$ cat src/rtl/mips_pkg.sv
// Shared MIPS pipeline types and constants.
// Used by the fetch stage and its next-PC helper.
package mips_pkg;

  localparam logic [31:0] RESET_VECTOR = 32'h0;
  localparam logic [31:0] NOP_INSTR    = 32'h0;
  localparam logic [31:0] PC_INC       = 32'd4;

  typedef enum logic {
    FETCH = 1'b0,
    HOLD  = 1'b1
  } fetch_state_e;

  typedef struct packed {
    logic [31:0] instr;
    logic [31:0] pc4;
  } fetch_pkt_t;

endpackage

$ cat src/rtl/next_pc_sel.sv
// Next-PC mux and sequential adder.
// Kept separate so decode can reuse the target selection.
module next_pc_sel
  import mips_pkg::*;
(
  input  logic [31:0] pc_i,
  input  logic        redirect_i,
  input  logic [31:0] redirect_pc_i,
  output logic [31:0] pc4_o,
  output logic [31:0] new_pc_o
);

  // Sequential PC wraps naturally at 32 bits.
  assign pc4_o    = pc_i + PC_INC;
  assign new_pc_o = redirect_i ? redirect_pc_i : pc4_o;

endmodule

$ cat src/rtl/if_fetch_stage.sv
// Instruction fetch: memory handshake, skid buffer, IF/ID register.
// Optional IF_DELAY_SLOT_EN keeps the branch delay slot on redirect.
module if_fetch_stage #(
  parameter logic [31:0] RESET_VECTOR = mips_pkg::RESET_VECTOR,
  parameter logic [31:0] NOP_INSTR    = mips_pkg::NOP_INSTR
) (
  input  logic        clk,
  input  logic        rst_n,
  input  logic [31:0] pc,
  output logic [31:0] new_pc,
  output logic        PCwrite,
  output logic [31:0] imem_addr,
  output logic        imem_req,
  input  logic        imem_ready,
  input  logic [31:0] imem_rdata,
  input  logic        stall,
  input  logic        redirect,
  input  logic [31:0] redirect_pc,
  output logic [31:0] if_id_instr,
  output logic [31:0] if_id_pc4,
  output logic        if_id_valid
);

  import mips_pkg::*;

  fetch_state_e state_q, state_d;
  fetch_pkt_t   skid_q, skid_d;
  logic         skid_vld_q, skid_vld_d;
  fetch_pkt_t   ifid_q, ifid_d;
  logic         ifid_vld_q, ifid_vld_d;
  logic [31:0]  pc4;
  fetch_pkt_t   fetched;

  next_pc_sel u_next_pc_sel (
    .pc_i          (pc),
    .redirect_i    (redirect),
    .redirect_pc_i (redirect_pc),
    .pc4_o         (pc4),
    .new_pc_o      (new_pc)
  );

  assign imem_addr = pc;
  assign fetched   = '{instr: imem_rdata, pc4: pc4};

  // Next-state, skid and IF/ID update; outputs idle while in reset.
  always_comb begin
    state_d    = state_q;
    skid_d     = skid_q;
    skid_vld_d = skid_vld_q;
    ifid_d     = ifid_q;
    ifid_vld_d = ifid_vld_q;
    PCwrite    = 1'b0;
    imem_req   = 1'b0;
    if (rst_n) begin
      unique case (state_q)
        FETCH: begin
          imem_req = 1'b1;
          if (redirect) begin
            PCwrite = 1'b1;
`ifdef IF_DELAY_SLOT_EN
            if (imem_ready) begin
              ifid_d     = fetched;
              ifid_vld_d = 1'b1;
            end else begin
              ifid_vld_d = 1'b0;
            end
`else
            ifid_vld_d = 1'b0;
`endif
          end else if (stall) begin
            if (imem_ready) begin
              skid_d     = fetched;
              skid_vld_d = 1'b1;
              state_d    = HOLD;
            end
          end else if (imem_ready) begin
            PCwrite    = 1'b1;
            ifid_d     = fetched;
            ifid_vld_d = 1'b1;
          end else begin
            ifid_vld_d = 1'b0;
          end
        end
        HOLD: begin
          if (redirect) begin
            PCwrite    = 1'b1;
            skid_vld_d = 1'b0;
            state_d    = FETCH;
`ifdef IF_DELAY_SLOT_EN
            ifid_d     = skid_q;
            ifid_vld_d = 1'b1;
`else
            ifid_vld_d = 1'b0;
`endif
          end else if (!stall) begin
            PCwrite    = 1'b1;
            ifid_d     = skid_q;
            ifid_vld_d = 1'b1;
            skid_vld_d = 1'b0;
            state_d    = FETCH;
          end
        end
        default: state_d = FETCH;
      endcase
    end
  end

  // State, skid buffer and IF/ID registers with synchronous reset.
  always_ff @(posedge clk) begin
    if (!rst_n) begin
      state_q    <= FETCH;
      skid_q     <= '{instr: NOP_INSTR, pc4: RESET_VECTOR};
      skid_vld_q <= 1'b0;
      ifid_q     <= '{instr: NOP_INSTR, pc4: RESET_VECTOR};
      ifid_vld_q <= 1'b0;
    end else begin
      state_q    <= state_d;
      skid_q     <= skid_d;
      skid_vld_q <= skid_vld_d;
      ifid_q     <= ifid_d;
      ifid_vld_q <= ifid_vld_d;
    end
  end

  assign if_id_valid = ifid_vld_q;
  assign if_id_pc4   = ifid_q.pc4;
  assign if_id_instr = ifid_vld_q ? ifid_q.instr : NOP_INSTR;

endmodule

$ cat config.mk
export PLATFORM = ihp-sg13g2
export DESIGN_NAME = if_fetch_stage
export DESIGN_NICKNAME = d
export VERILOG_FILES = /design/src/rtl/mips_pkg.sv /design/src/rtl/next_pc_sel.sv /design/src/rtl/if_fetch_stage.sv
export SDC_FILE = /design/constraint.sdc
export NUM_CORES = 1
export LEC_CHECK = 0
export ABC_AREA = 1
export ABC_CLOCK_PERIOD_IN_PS = 4100
export BUFFER_PORTS_ARGS = -buffer_cell sg13g2_buf_2
export CAP_MARGIN = 20
export CORE_MARGIN = 35
export CORE_UTILIZATION = 52
export CTS_CLUSTER_DIAMETER = 30
export DETAILED_ROUTE_END_ITERATION = 10
export PLACE_DENSITY_LB_ADDON = 0.25
export REMOVE_ABC_BUFFERS = 1
export SKIP_CTS_REPAIR_TIMING = 1
export SLEW_MARGIN = 10
export SYNTH_ARGS = -nofsm -noshare
export SYNTH_HDL_FRONTEND = slang
export SYNTH_SLANG_ARGS = --single-unit
$ cat constraint.sdc
create_clock -name clk -period 4.1 [get_ports clk]
set_clock_uncertainty 0.2 [all_clocks]
set_input_delay 0.41 -clock clk [delete_from_list [all_inputs] [get_ports clk]]
set_output_delay 0.41 -clock clk [all_outputs]
set_load 0.03 [all_outputs]
* After elaboration in Yosys (flattened, before gate mapping)
Cells that the tools add are included.
Word-level totals: input bits 101, output and inout port bits 131, word-level logic and storage cells 46, register bits 130
Cells by class: equal/unequal tests 7, reductions and logical operators 3, add/sub/neg operators 1, bitwise gates (word level) 2, multiplexer cells 27
Operator list (count):
- $mux 64 | 5
- $pmux 64 s2 | 1
- $mux 32 | 2
- $add 32x3->32 const B | 1
- $mux 1 | 16
- $ne 2x2->1 const B | 5
- $ne 3x3->1 const B | 2
- $pmux 1 s2 | 3
- $reduce_and 5->1 | 1
- $reduce_and 4->1 | 1
- $not 1->1 | 2
- $reduce_and 2->1 | 1

* Logic depth before layout (Yosys ltp)
Gate-level depths: netlist of the first run.
depth in word-level cells 5, depth in mapped cells 16, gate-level depth less buffers 16

* Cells and area by module
From an unflattened synthesis of the first run, not the netlist that was laid out.
Second synthesis, totals: cell total of the unflattened synthesis 1369, area total of the unflattened synthesis 16471.1 um2
Modules (own cells, without submodules):
- if_fetch_stage | sequential area each 6368.5 um2, area each 15026.9 um2, instances 1, cells each 1244
- next_pc_sel | sequential area each 0.0 um2, area each 1444.2 um2, instances 1, cells each 125

* Least setup slack after synthesis of the first run
OpenSTA, ideal clock, no wires.
path kind input to output, from in pc[3], to out new_pc[31], stages on the path 13, data required time 3490 ps, buffers on the path 0, arrival time 2606 ps, path slack 884 ps, path through nand2_2 > nor3_2 > nand4_1 > nor3_2 > nand4_1 > nor3_2 > nand4_1 > nor3_2 > nand4_1 > nor3_2 > nand4_1 > and2_1 > a21oi_1
On the way: longest elaborated chain between the ends 2
RTL lines:
- start, declared | line if_fetch_stage.sv:9 | input logic [31:0] pc,
- $add 32x3->32 | line next_pc_sel.sv:14 | assign pc4_o = pc_i + PC_INC;
- $mux 32 | line next_pc_sel.sv:15 | assign new_pc_o = redirect_i ? redirect_pc_i : pc4_o;
- end, declared | line if_fetch_stage.sv:10 | output logic [31:0] new_pc,
Every way passes these cells.

* Final worst setup path of the first run
from in pc[2], to out new_pc[31]
The elaborated chain is that of the path after synthesis.

==> impl_metrics.ini, run 1 <==
[run_status]
outcome = complete, but fails checks
violations = max-fanout violations

[logic_synthesis]
seq_area_frac_synth_pct = 49.0
synth.ff_latch_count = 130
yosysUniqueCellTypes = 21
synth_cells = 940
synth_area_per_cell_um2 = 13.8
netlist_area_um2 = 13000
synth_warnings = 1

[drt]
metal2_length_mm = 17.2
drcViolationCount = 0
routed-wl-metal3_mm = 15.3
wire_per_inst_um = 25.2
viasPerCell = 5.21
drt_iter0_markers = 334
dr.pass1.iters = 4
drtAntennaViolNets = 0
wirelength_mm = 33.3
dr_wl_metal4_um = 768
num_vias = 6889

[setup_path]
ff2ff_setup_slack_ns = 1.82
startpoint_type = primary input
end_kind = primary output
cp-startpoint = pc[2]
path_class = in2out
r2r_end = ifid_q[57]
critPathRequiredTime_ns = 3.49
crit_end = new_pc[31]
r2r_cells = 8
worstPathArrival_ns = 3.22
worstPathMaxFanout = 7
reg2reg_from = state_q

[placed_design]
routabilityCongestion = 0.607
dpl_cell_area_um2 = 15800
place_hpwl_mm = 27.0
io_buffers = 231

[cts]
clk_latency_ns = 0.37
cts_buffer_depth = 3
clk_pin_slew_ns = 0.02
root_buffer = buf_8
cts_tree = done
clock-sinks = 130
h-tree-depth = 5
cts_buffers = 49

[grt]
grt_pass1_wl_mm = 48.6
grt_overflow = 0
grt_pass1_vias = 6980
grt_usage_pct = 8.26
antenna_found_initial = 0
grt_max_degree = 17

[floorplanning]
io_pins = 232
die_w_um = 228
dieArea_um2 = 52100
rows = 41
coreArea_um2 = 24500
die_h_um = 228
taps = 0
start_util_pct = 53.1

[flow_run]
cap_viol_max_count = 0

[timing]
fin_crit_sh_pct = 93.5
setup_viol = 0
finalHoldViolations = 0
max_freq_mhz = 261
layout_min_cycle_time_ns = 3.83
worst_slew_pin_slew_ns = 0.730
drv_fanout = 1
slew_viol_final = 0
holdWs_ns = 0.0269
maxSlewHeadroom_pct = 70.9

[pwr]
ir_worst_vdd_v = 0.00332
leakage_nw = 548
finalPower_mw = 3.75
power_density_nw_per_um2 = 215

[layout]
area_growth_pct = 34.0
n_antenna_cell = 0
postLayoutCoreUtil_pct = 71.2
drive_gt1_share_pct = 22.2
design_area_um2 = 17400
fin_nets = 1423

[worst_hold_path]
hold_class = in2reg
holdPathStages = 3
[routing by layer]
metal | up-vias | GRT usage [%] | share of wire, %
Metal1 | 3746 | - | -
Metal4 | 0 | 0.175 | 2.3
Metal5 | - | 0 | 0
Metal3 | 99 | 13.8 | 46
Metal2 | 3044 | 19.7 | 52
[where the power goes]
group	internal (mW)	switching, mW
clock	1.16	0.464
sequential	1.79	0.0211
combinational	0.109	0.208
[placed cells by master, fill, tap and decap left out, drive strengths merged]
cell type,instances
dlygate4sd3,9
dfrbpq,130
and2,5
nor3,8
nor2b,6
mux2,1
inv,122
nand4,5
buf,373
nand2,83
a21o,16
xnor2,9
nand3,5
nor2,72
xor2,9
a21oi,208
o21ai,131
tiehi,130
[synth_stat cells]
master	instances	area (um^2)
nand2_2	5	54.4
nand3_1	5	45.4
nor2b_1	6	54.4
xor2_1	9	131
nand4_1	5	54.4
buf_2	1	9.07
and2_1	5	45.4
dfrbpq_1	130	6370
nand2_1	78	566
nor3_2	5	81.6
a21oi_1	205	1860
a21oi_2	3	43.5
inv_1	120	653
buf_1	130	943
nor3_1	3	27.2
nor2_1	72	523
o21ai_1	131	1190
tiehi	1	7.26
a21o_1	16	203
mux2_1	1	18.1
xnor2_1	9	131
[flip-flops by register name, summed over array words and instances (netlist names)]
register     count
state_q          1
if_id_pc4       32
if_id_valid      1
skid_q          64
ifid_q          32
[cell type report]
type / count / area, um^2
clock buffers: 49 / 1500
clock inverters: 2 / 10.9
fillers: 1212 / 7040
inverters: 120 / 653
multi-input cells: 558 / 5030
flip-flops and latches: 130 / 6370
tie cells: 130 / 943
repair buffers: 333 / 2920
[how the worst min path moves through the flow]
stage | start | slack [ns] | end
after detailed placement | if_id_pc4[2] | 0.08 | if_id_pc4[2]
after global routing | imem_rdata[16] | 0.003 | skid_q[48]
after floorplan | skid_q[2] | 0.08 | skid_q[2]
after CTS | imem_rdata[13] | -0.001 | skid_q[45]
final | imem_rdata[10] | 0.03 | skid_q[42]
after global placement | if_id_pc4[2] | 0.08 | if_id_pc4[2]
[cells by family (layout without fill, tap and decap cells)]
kind of cell	count (synthesis)	after routing	synth area share [%]
other	1	130	0.0558
buffers and inverters	251	504	12.3
AO/OA/AOI/OAI	355	355	25.3
multiplexers	1	1	0.139
flip-flops	130	130	49.0
XOR/XNOR	18	18	2.01
AND/OR/NAND/NOR	184	184	11.2
[worst max-delay path: stages]
cell	delay, ns
buf_2	0.09
nand2_2	0.08
nor3_2	0.15
nand4_1	0.24
nor3_2	0.19
nand4_1	0.28
nor3_2	0.22
nand4_1	0.18
buf_4	0.13
nor3_2	0.14
nand4_1	0.31
nor3_2	0.26
nand4_1	0.20
and2_1	0.14
a21oi_1	0.07
buf_2	0.13
[metrics by stage]
stage | TNS (ns) | cells | worst slack, ns
2_1_floorplan | -74.47 | 938 | -1.93
3_3_place_gp | 0 | 1261 | 0.345
3_5_place_dp | 0 | 1261 | 0.200
4_1_cts | 0 | 1312 | 0.194
5_1_grt | -0.0983 | 1322 | -0.0382
6_report | 0 | 1322 | 0.266
Power figures use the tool's default switching activity.
==> run 2, diff against run 1 <==
RECOVER_POWER = 25   (was unset)
==> run 2 against run 1 <==
The flow still finishes with violations (max-fanout violations). Worst setup slack gained 0.0061 ns. Combinational power shrank 2%. Sequential share of layout area grew 0.24 points. Power shrank 0.15%. Global-route usage is the same. Clock power is essentially flat. Maximum frequency grew 0.16%. Highest routed layer unchanged.
==> impl_metrics.ini, run 2 (synthesis results as in run 1) <==
[grt]
grt_pass1_wl_mm = 48.6
grt_pass1_vias = 6980
antenna_found_initial = 0
grt_max_degree = 17
grt_usage_pct = 8.26
grt_overflow = 0

[pwr]
power_frac_clock_pct = 43.2
leakage_nw = 545
power_density_nw_per_um2 = 216
power_frac_comb_pct = 8.3
finalPower_mw = 3.75
pwr-share-seq_pct = 48.4
ir_worst_vdd_v = 0.00317
power.share.switching_pct = 18.5
p_switching_mw = 0.693
internal_power_mw = 3.05

[setup_path]
startpoint_type = primary input
worstPathArrival_ns = 3.22
worstPathMaxFanout = 7
end_kind = primary output
critPathRequiredTime_ns = 3.49
path_class = in2out

[layout]
layout_commonest_cell = a21oi_1
fin_nets = 1423
fillCellCount = 1249
area_growth_pct = 33.1
regMostFlops = skid_q
n_antenna_cell = 0
final_cell_mix = a21oi_1, buf_2, buf_1
largest_reg_flops = 64
drive_gt1_share_pct = 17.5

[cts]
cts_buffers = 49
clock-sinks = 130
clk_pin_slew_ns = 0.02
clk_latency_ns = 0.37
cts_tree = done
h-tree-depth = 5
cts_buffer_depth = 3
root_buffer = buf_8

[drt]
num_vias = 6896
metal2_length_mm = 17.4
drt_iter0_markers = 356
wirelength_mm = 33.3
viasPerCell = 5.22
drtAntennaViolNets = 0
drcViolationCount = 0
routed-wl-metal3_mm = 15.3
wire_per_inst_um = 25.2
dr.pass1.iters = 4
dr_wl_metal4_um = 542

[timing]
fin_crit_sh_pct = 93.4
drv_fanout = 1
tns_ns = 0
max_freq_mhz = 261
layout_min_cycle_time_ns = 3.83
setup_viol = 0
slew_viol_final = 0
finalHoldViolations = 0
worst_slew_pin_slew_ns = 0.709
maxSlewHeadroom_pct = 71.7
finalWorstSetupSlack_ns = 0.272
holdWs_ns = 0.0269

[floorplanning]
coreArea_um2 = 24500
dieArea_um2 = 52100
io_pins = 232
taps = 0
die_w_um = 228
rows = 41
start_util_pct = 53.1
die_h_um = 228

[placed_design]
post-place-ws_ns = 0.200
routabilityCongestion = 0.607
io_buffers = 231
place_hpwl_mm = 27.0

[worst_hold_path]
hold_class = in2reg

[flow_run]
cap_viol_max_count = 0

[run_status]
violations = max-fanout violations
outcome = complete, but fails checks
run 2: power by group through the flow:
stage               sequential (mW)  clock [mW]  combinational [mW]
global route                   1.82        1.70               0.345
global placement               1.83           0               0.304
finish                         1.82        1.62               0.312
CTS                            1.82        1.63               0.312
floorplan                      1.84           0               0.142
detailed placement             1.83           0               0.309
run 2: final cells by class:
type / count / area [um^2] / share of cell area [%]
inverter: 120 / 653 / 3.77
timing repair buffer: 333 / 2810 / 16.2
clock inverter: 2 / 10.9 / 0.0629
multi-input combinational: 558 / 5030 / 29.0
tie: 130 / 943 / 5.45
clock buffer: 49 / 1500 / 8.69
sequential: 130 / 6370 / 36.8
run 2: through the flow:
| stage | utilization (%) | cells | area (um^2) |
|---|---|---|---|
| after global placement | 64.4 | 1261 | 15800 |
| after detailed placement | 64.4 | 1261 | 15800 |
| after CTS | 70.6 | 1312 | 17300 |
| final | 70.8 | 1322 | 17300 |
| after global routing | 70.8 | 1322 | 17300 |
| after floorplan | - | 938 | 13000 |
run 2: path summary, 6_finish.rpt:
path | startpoint | end | slack, ns | cells past startpoint
setup reg to reg | state_q | ifid_q[57] | 1.83 | 8
hold / removal | imem_rdata[10] | skid_q[42] | 0.03 | 3
hold reg to reg | if_id_pc4[2] | if_id_pc4[2] | 0.09 | 2
setup / recovery | pc[2] | new_pc[31] | 0.27 | 16
run 2: worst max-delay path, stage by stage:
cell	delay [ns]
buf_2	0.09
nand2_2	0.08
nor3_2	0.15
nand4_1	0.24
nor3_2	0.19
nand4_1	0.28
nor3_2	0.21
nand4_1	0.17
buf_4	0.13
nor3_2	0.14
nand4_1	0.31
nor3_2	0.27
nand4_1	0.20
and2_1	0.14
a21oi_1	0.07
buf_2	0.14
run 2: metal layers:
metal | vias to the layer above | share of wire, % | GRT usage, %
Metal1 | 3751 | - | -
Metal2 | 3056 | 52 | 19.7
Metal3 | 89 | 46 | 13.8
Metal4 | 0 | 1.6 | 0.175
Metal5 | - | 0 | 0
==> run 3, diff against run 2 <==
PLACE_DENSITY = 0.81   (was unset)
PLACE_DENSITY_LB_ADDON = unset   (was 0.25)
==> run 3 against run 2 <==
The flow still finishes with violations (max-fanout violations). Final area is 0.69% lower. Count of clock-buffer cells in the layout did not move. Largest power group unchanged. Non-clock buffer count decreased by 4. Clock power barely moved.
==> impl_metrics.ini, run 3 (synthesis results as in run 1) <==
[drt]
viasPerCell = 5.35
routed-wl-metal3_mm = 16.2
wirelength_mm = 34.1
drt_iter0_markers = 284
wire_per_inst_um = 25.9
dr_wl_metal4_um = 484
drcViolationCount = 0
num_vias = 7049
drtAntennaViolNets = 0
metal2_length_mm = 17.4
dr.pass1.iters = 4

[timing]
rsz0062_at_grt = false
finalHoldViolations = 0
setup_viol = 0
maxSlewHeadroom_pct = 79.6
fin_crit_sh_pct = 91.6
slew_viol_final = 0
layout_min_cycle_time_ns = 3.76
max_freq_mhz = 266
drv_fanout = 1
worst_slew_pin_slew_ns = 0.513

[placed_design]
routabilityCongestion = 0.622
place_inst = 1262
dpl_cell_area_um2 = 15800
place_hpwl_mm = 27.6
io_buffers = 231

[grt]
antenna_found_initial = 0
grt_pass1_vias = 7122
grt_overflow = 0
grt_max_degree = 17
grt_usage_pct = 8.50
grt_pass1_wl_mm = 50.3

[setup_path]
cp_slowest_stage_delay_ns = 0.28
worst_path_max_delay_cell = nand4_1
crit_top_cell = nor3_2
critPathBufInv = 3
path_class = in2out
worstPathArrival_ns = 3.15
critPathRequiredTime_ns = 3.49
worstPathMaxFanout = 7
cp_top_family = simple AND/OR/NAND/NOR gates
end_kind = primary output
startpoint_type = primary input
path_cells = buf_2, nand2_2, nor3_2, nand4_1, nor3_2, nand4_1, nor3_2, nand4_1, nor3_2, nand4_1, buf_2, nor3_2, nand3_1, nand2_1, and2_1, a21oi_1, buf_2

[pwr]
ir_worst_vdd_v = 0.00330
leakage_nw = 562
pwr-share-seq_pct = 48.4
p_switching_mw = 0.700
power.share.switching_pct = 18.7
power_density_nw_per_um2 = 218
power_frac_comb_pct = 8.2
internal_power_mw = 3.05
power_frac_clock_pct = 43.3

[layout]
final_cell_mix = a21oi_1, buf_2, buf_1
fillCellCount = 1211
drive_gt1_share_pct = 17.4
regMostFlops = skid_q
area_growth_pct = 32.2
fin_nets = 1419
layout_commonest_cell = a21oi_1
fin_cells = 1318
n_antenna_cell = 0
largest_reg_flops = 64
design_area_um2 = 17200

[cts]
root_buffer = buf_8
clk_latency_ns = 0.37
cts_buffer_depth = 3
clk_pin_slew_ns = 0.02
cts_tree = done
h-tree-depth = 5
clock-sinks = 130
cts_buffers = 49

[floorplanning]
die_h_um = 228
rows = 41
coreArea_um2 = 24500
io_pins = 232
start_util_pct = 53.1
taps = 0
dieArea_um2 = 52100
die_w_um = 228

[worst_hold_path]
hold_class = in2reg

[flow_run]
cap_viol_max_count = 0

[run_status]
outcome = complete, but fails checks
violations = max-fanout violations
-- run 3: cell count changes in the layout (fill, tap and decap cells not counted) --
cell,previous run,this run
buf_2,168,167
buf_1,155,162
dlygate4sd3_1,9,0
buf_4,1,0
-- run 3: power groups by stage --
stage | Clock, mW | Combinational, mW | Sequential [mW]
global route | 1.70 | 0.341 | 1.82
global placement | 0 | 0.304 | 1.83
CTS | 1.63 | 0.313 | 1.82
floorplan | 0 | 0.142 | 1.84
finish | 1.62 | 0.309 | 1.82
detailed placement | 0 | 0.311 | 1.83
-- run 3: worst register-to-register path: stages, from the launching register on --
cell	delay [ns]
dfrbpq_1	0.22
buf_1	0.21
inv_1	0.20
nand3_1	0.22
inv_1	0.17
buf_1	0.17
buf_1	0.20
buf_1	0.19
buf_1	0.21
o21ai_1	0.11
a21oi_1	0.07
-- run 3: path summary, 6_finish.rpt --
check / start / end / slack [ns] / cells after the start
worst min register to register: if_id_pc4[2] / if_id_pc4[2] / 0.08 / 2
worst max-delay path: pc[2] / new_pc[31] / 0.34 / 17
worst max register to register: state_q / skid_q[45] / 1.82 / 10
worst min-delay path: imem_rdata[24] / skid_q[56] / 0.03 / 3
-- run 3: layer usage --
layer,vias up,share of wire [%],GRT usage [%]
Metal5,-,0.14,0
Metal4,6,1.4,0
Metal3,105,48,14.8
Metal2,3208,51,19.7
Metal1,3730,-,-
-- run 3: layout make-up --
class / instances / area (um^2) / share of cell area, %
tie cells: 130 / 943 / 5.49
clock inverters: 2 / 10.9 / 0.0633
repair buffers: 329 / 2690 / 15.6
inverters: 120 / 653 / 3.80
flip-flops and latches: 130 / 6370 / 37.0
multi-input cells: 558 / 5030 / 29.2
clock buffers: 49 / 1500 / 8.75
-- run 3: stage by stage --
stage	setup WS (ns)	setup TNS, ns	utilization [%]	power [mW]	hold slack [ns]
finish	0.345	0	70.3	3.75	0.0289
detailed placement	0.190	0	64.4	2.14	0.0793
CTS	0.189	0	70.6	3.76	0.00140
global route	0.0306	0	70.3	3.86	0.0109
global placement	0.423	0	64.4	2.13	0.0766
floorplan	-1.93	-74.47	-	1.98	0.0831
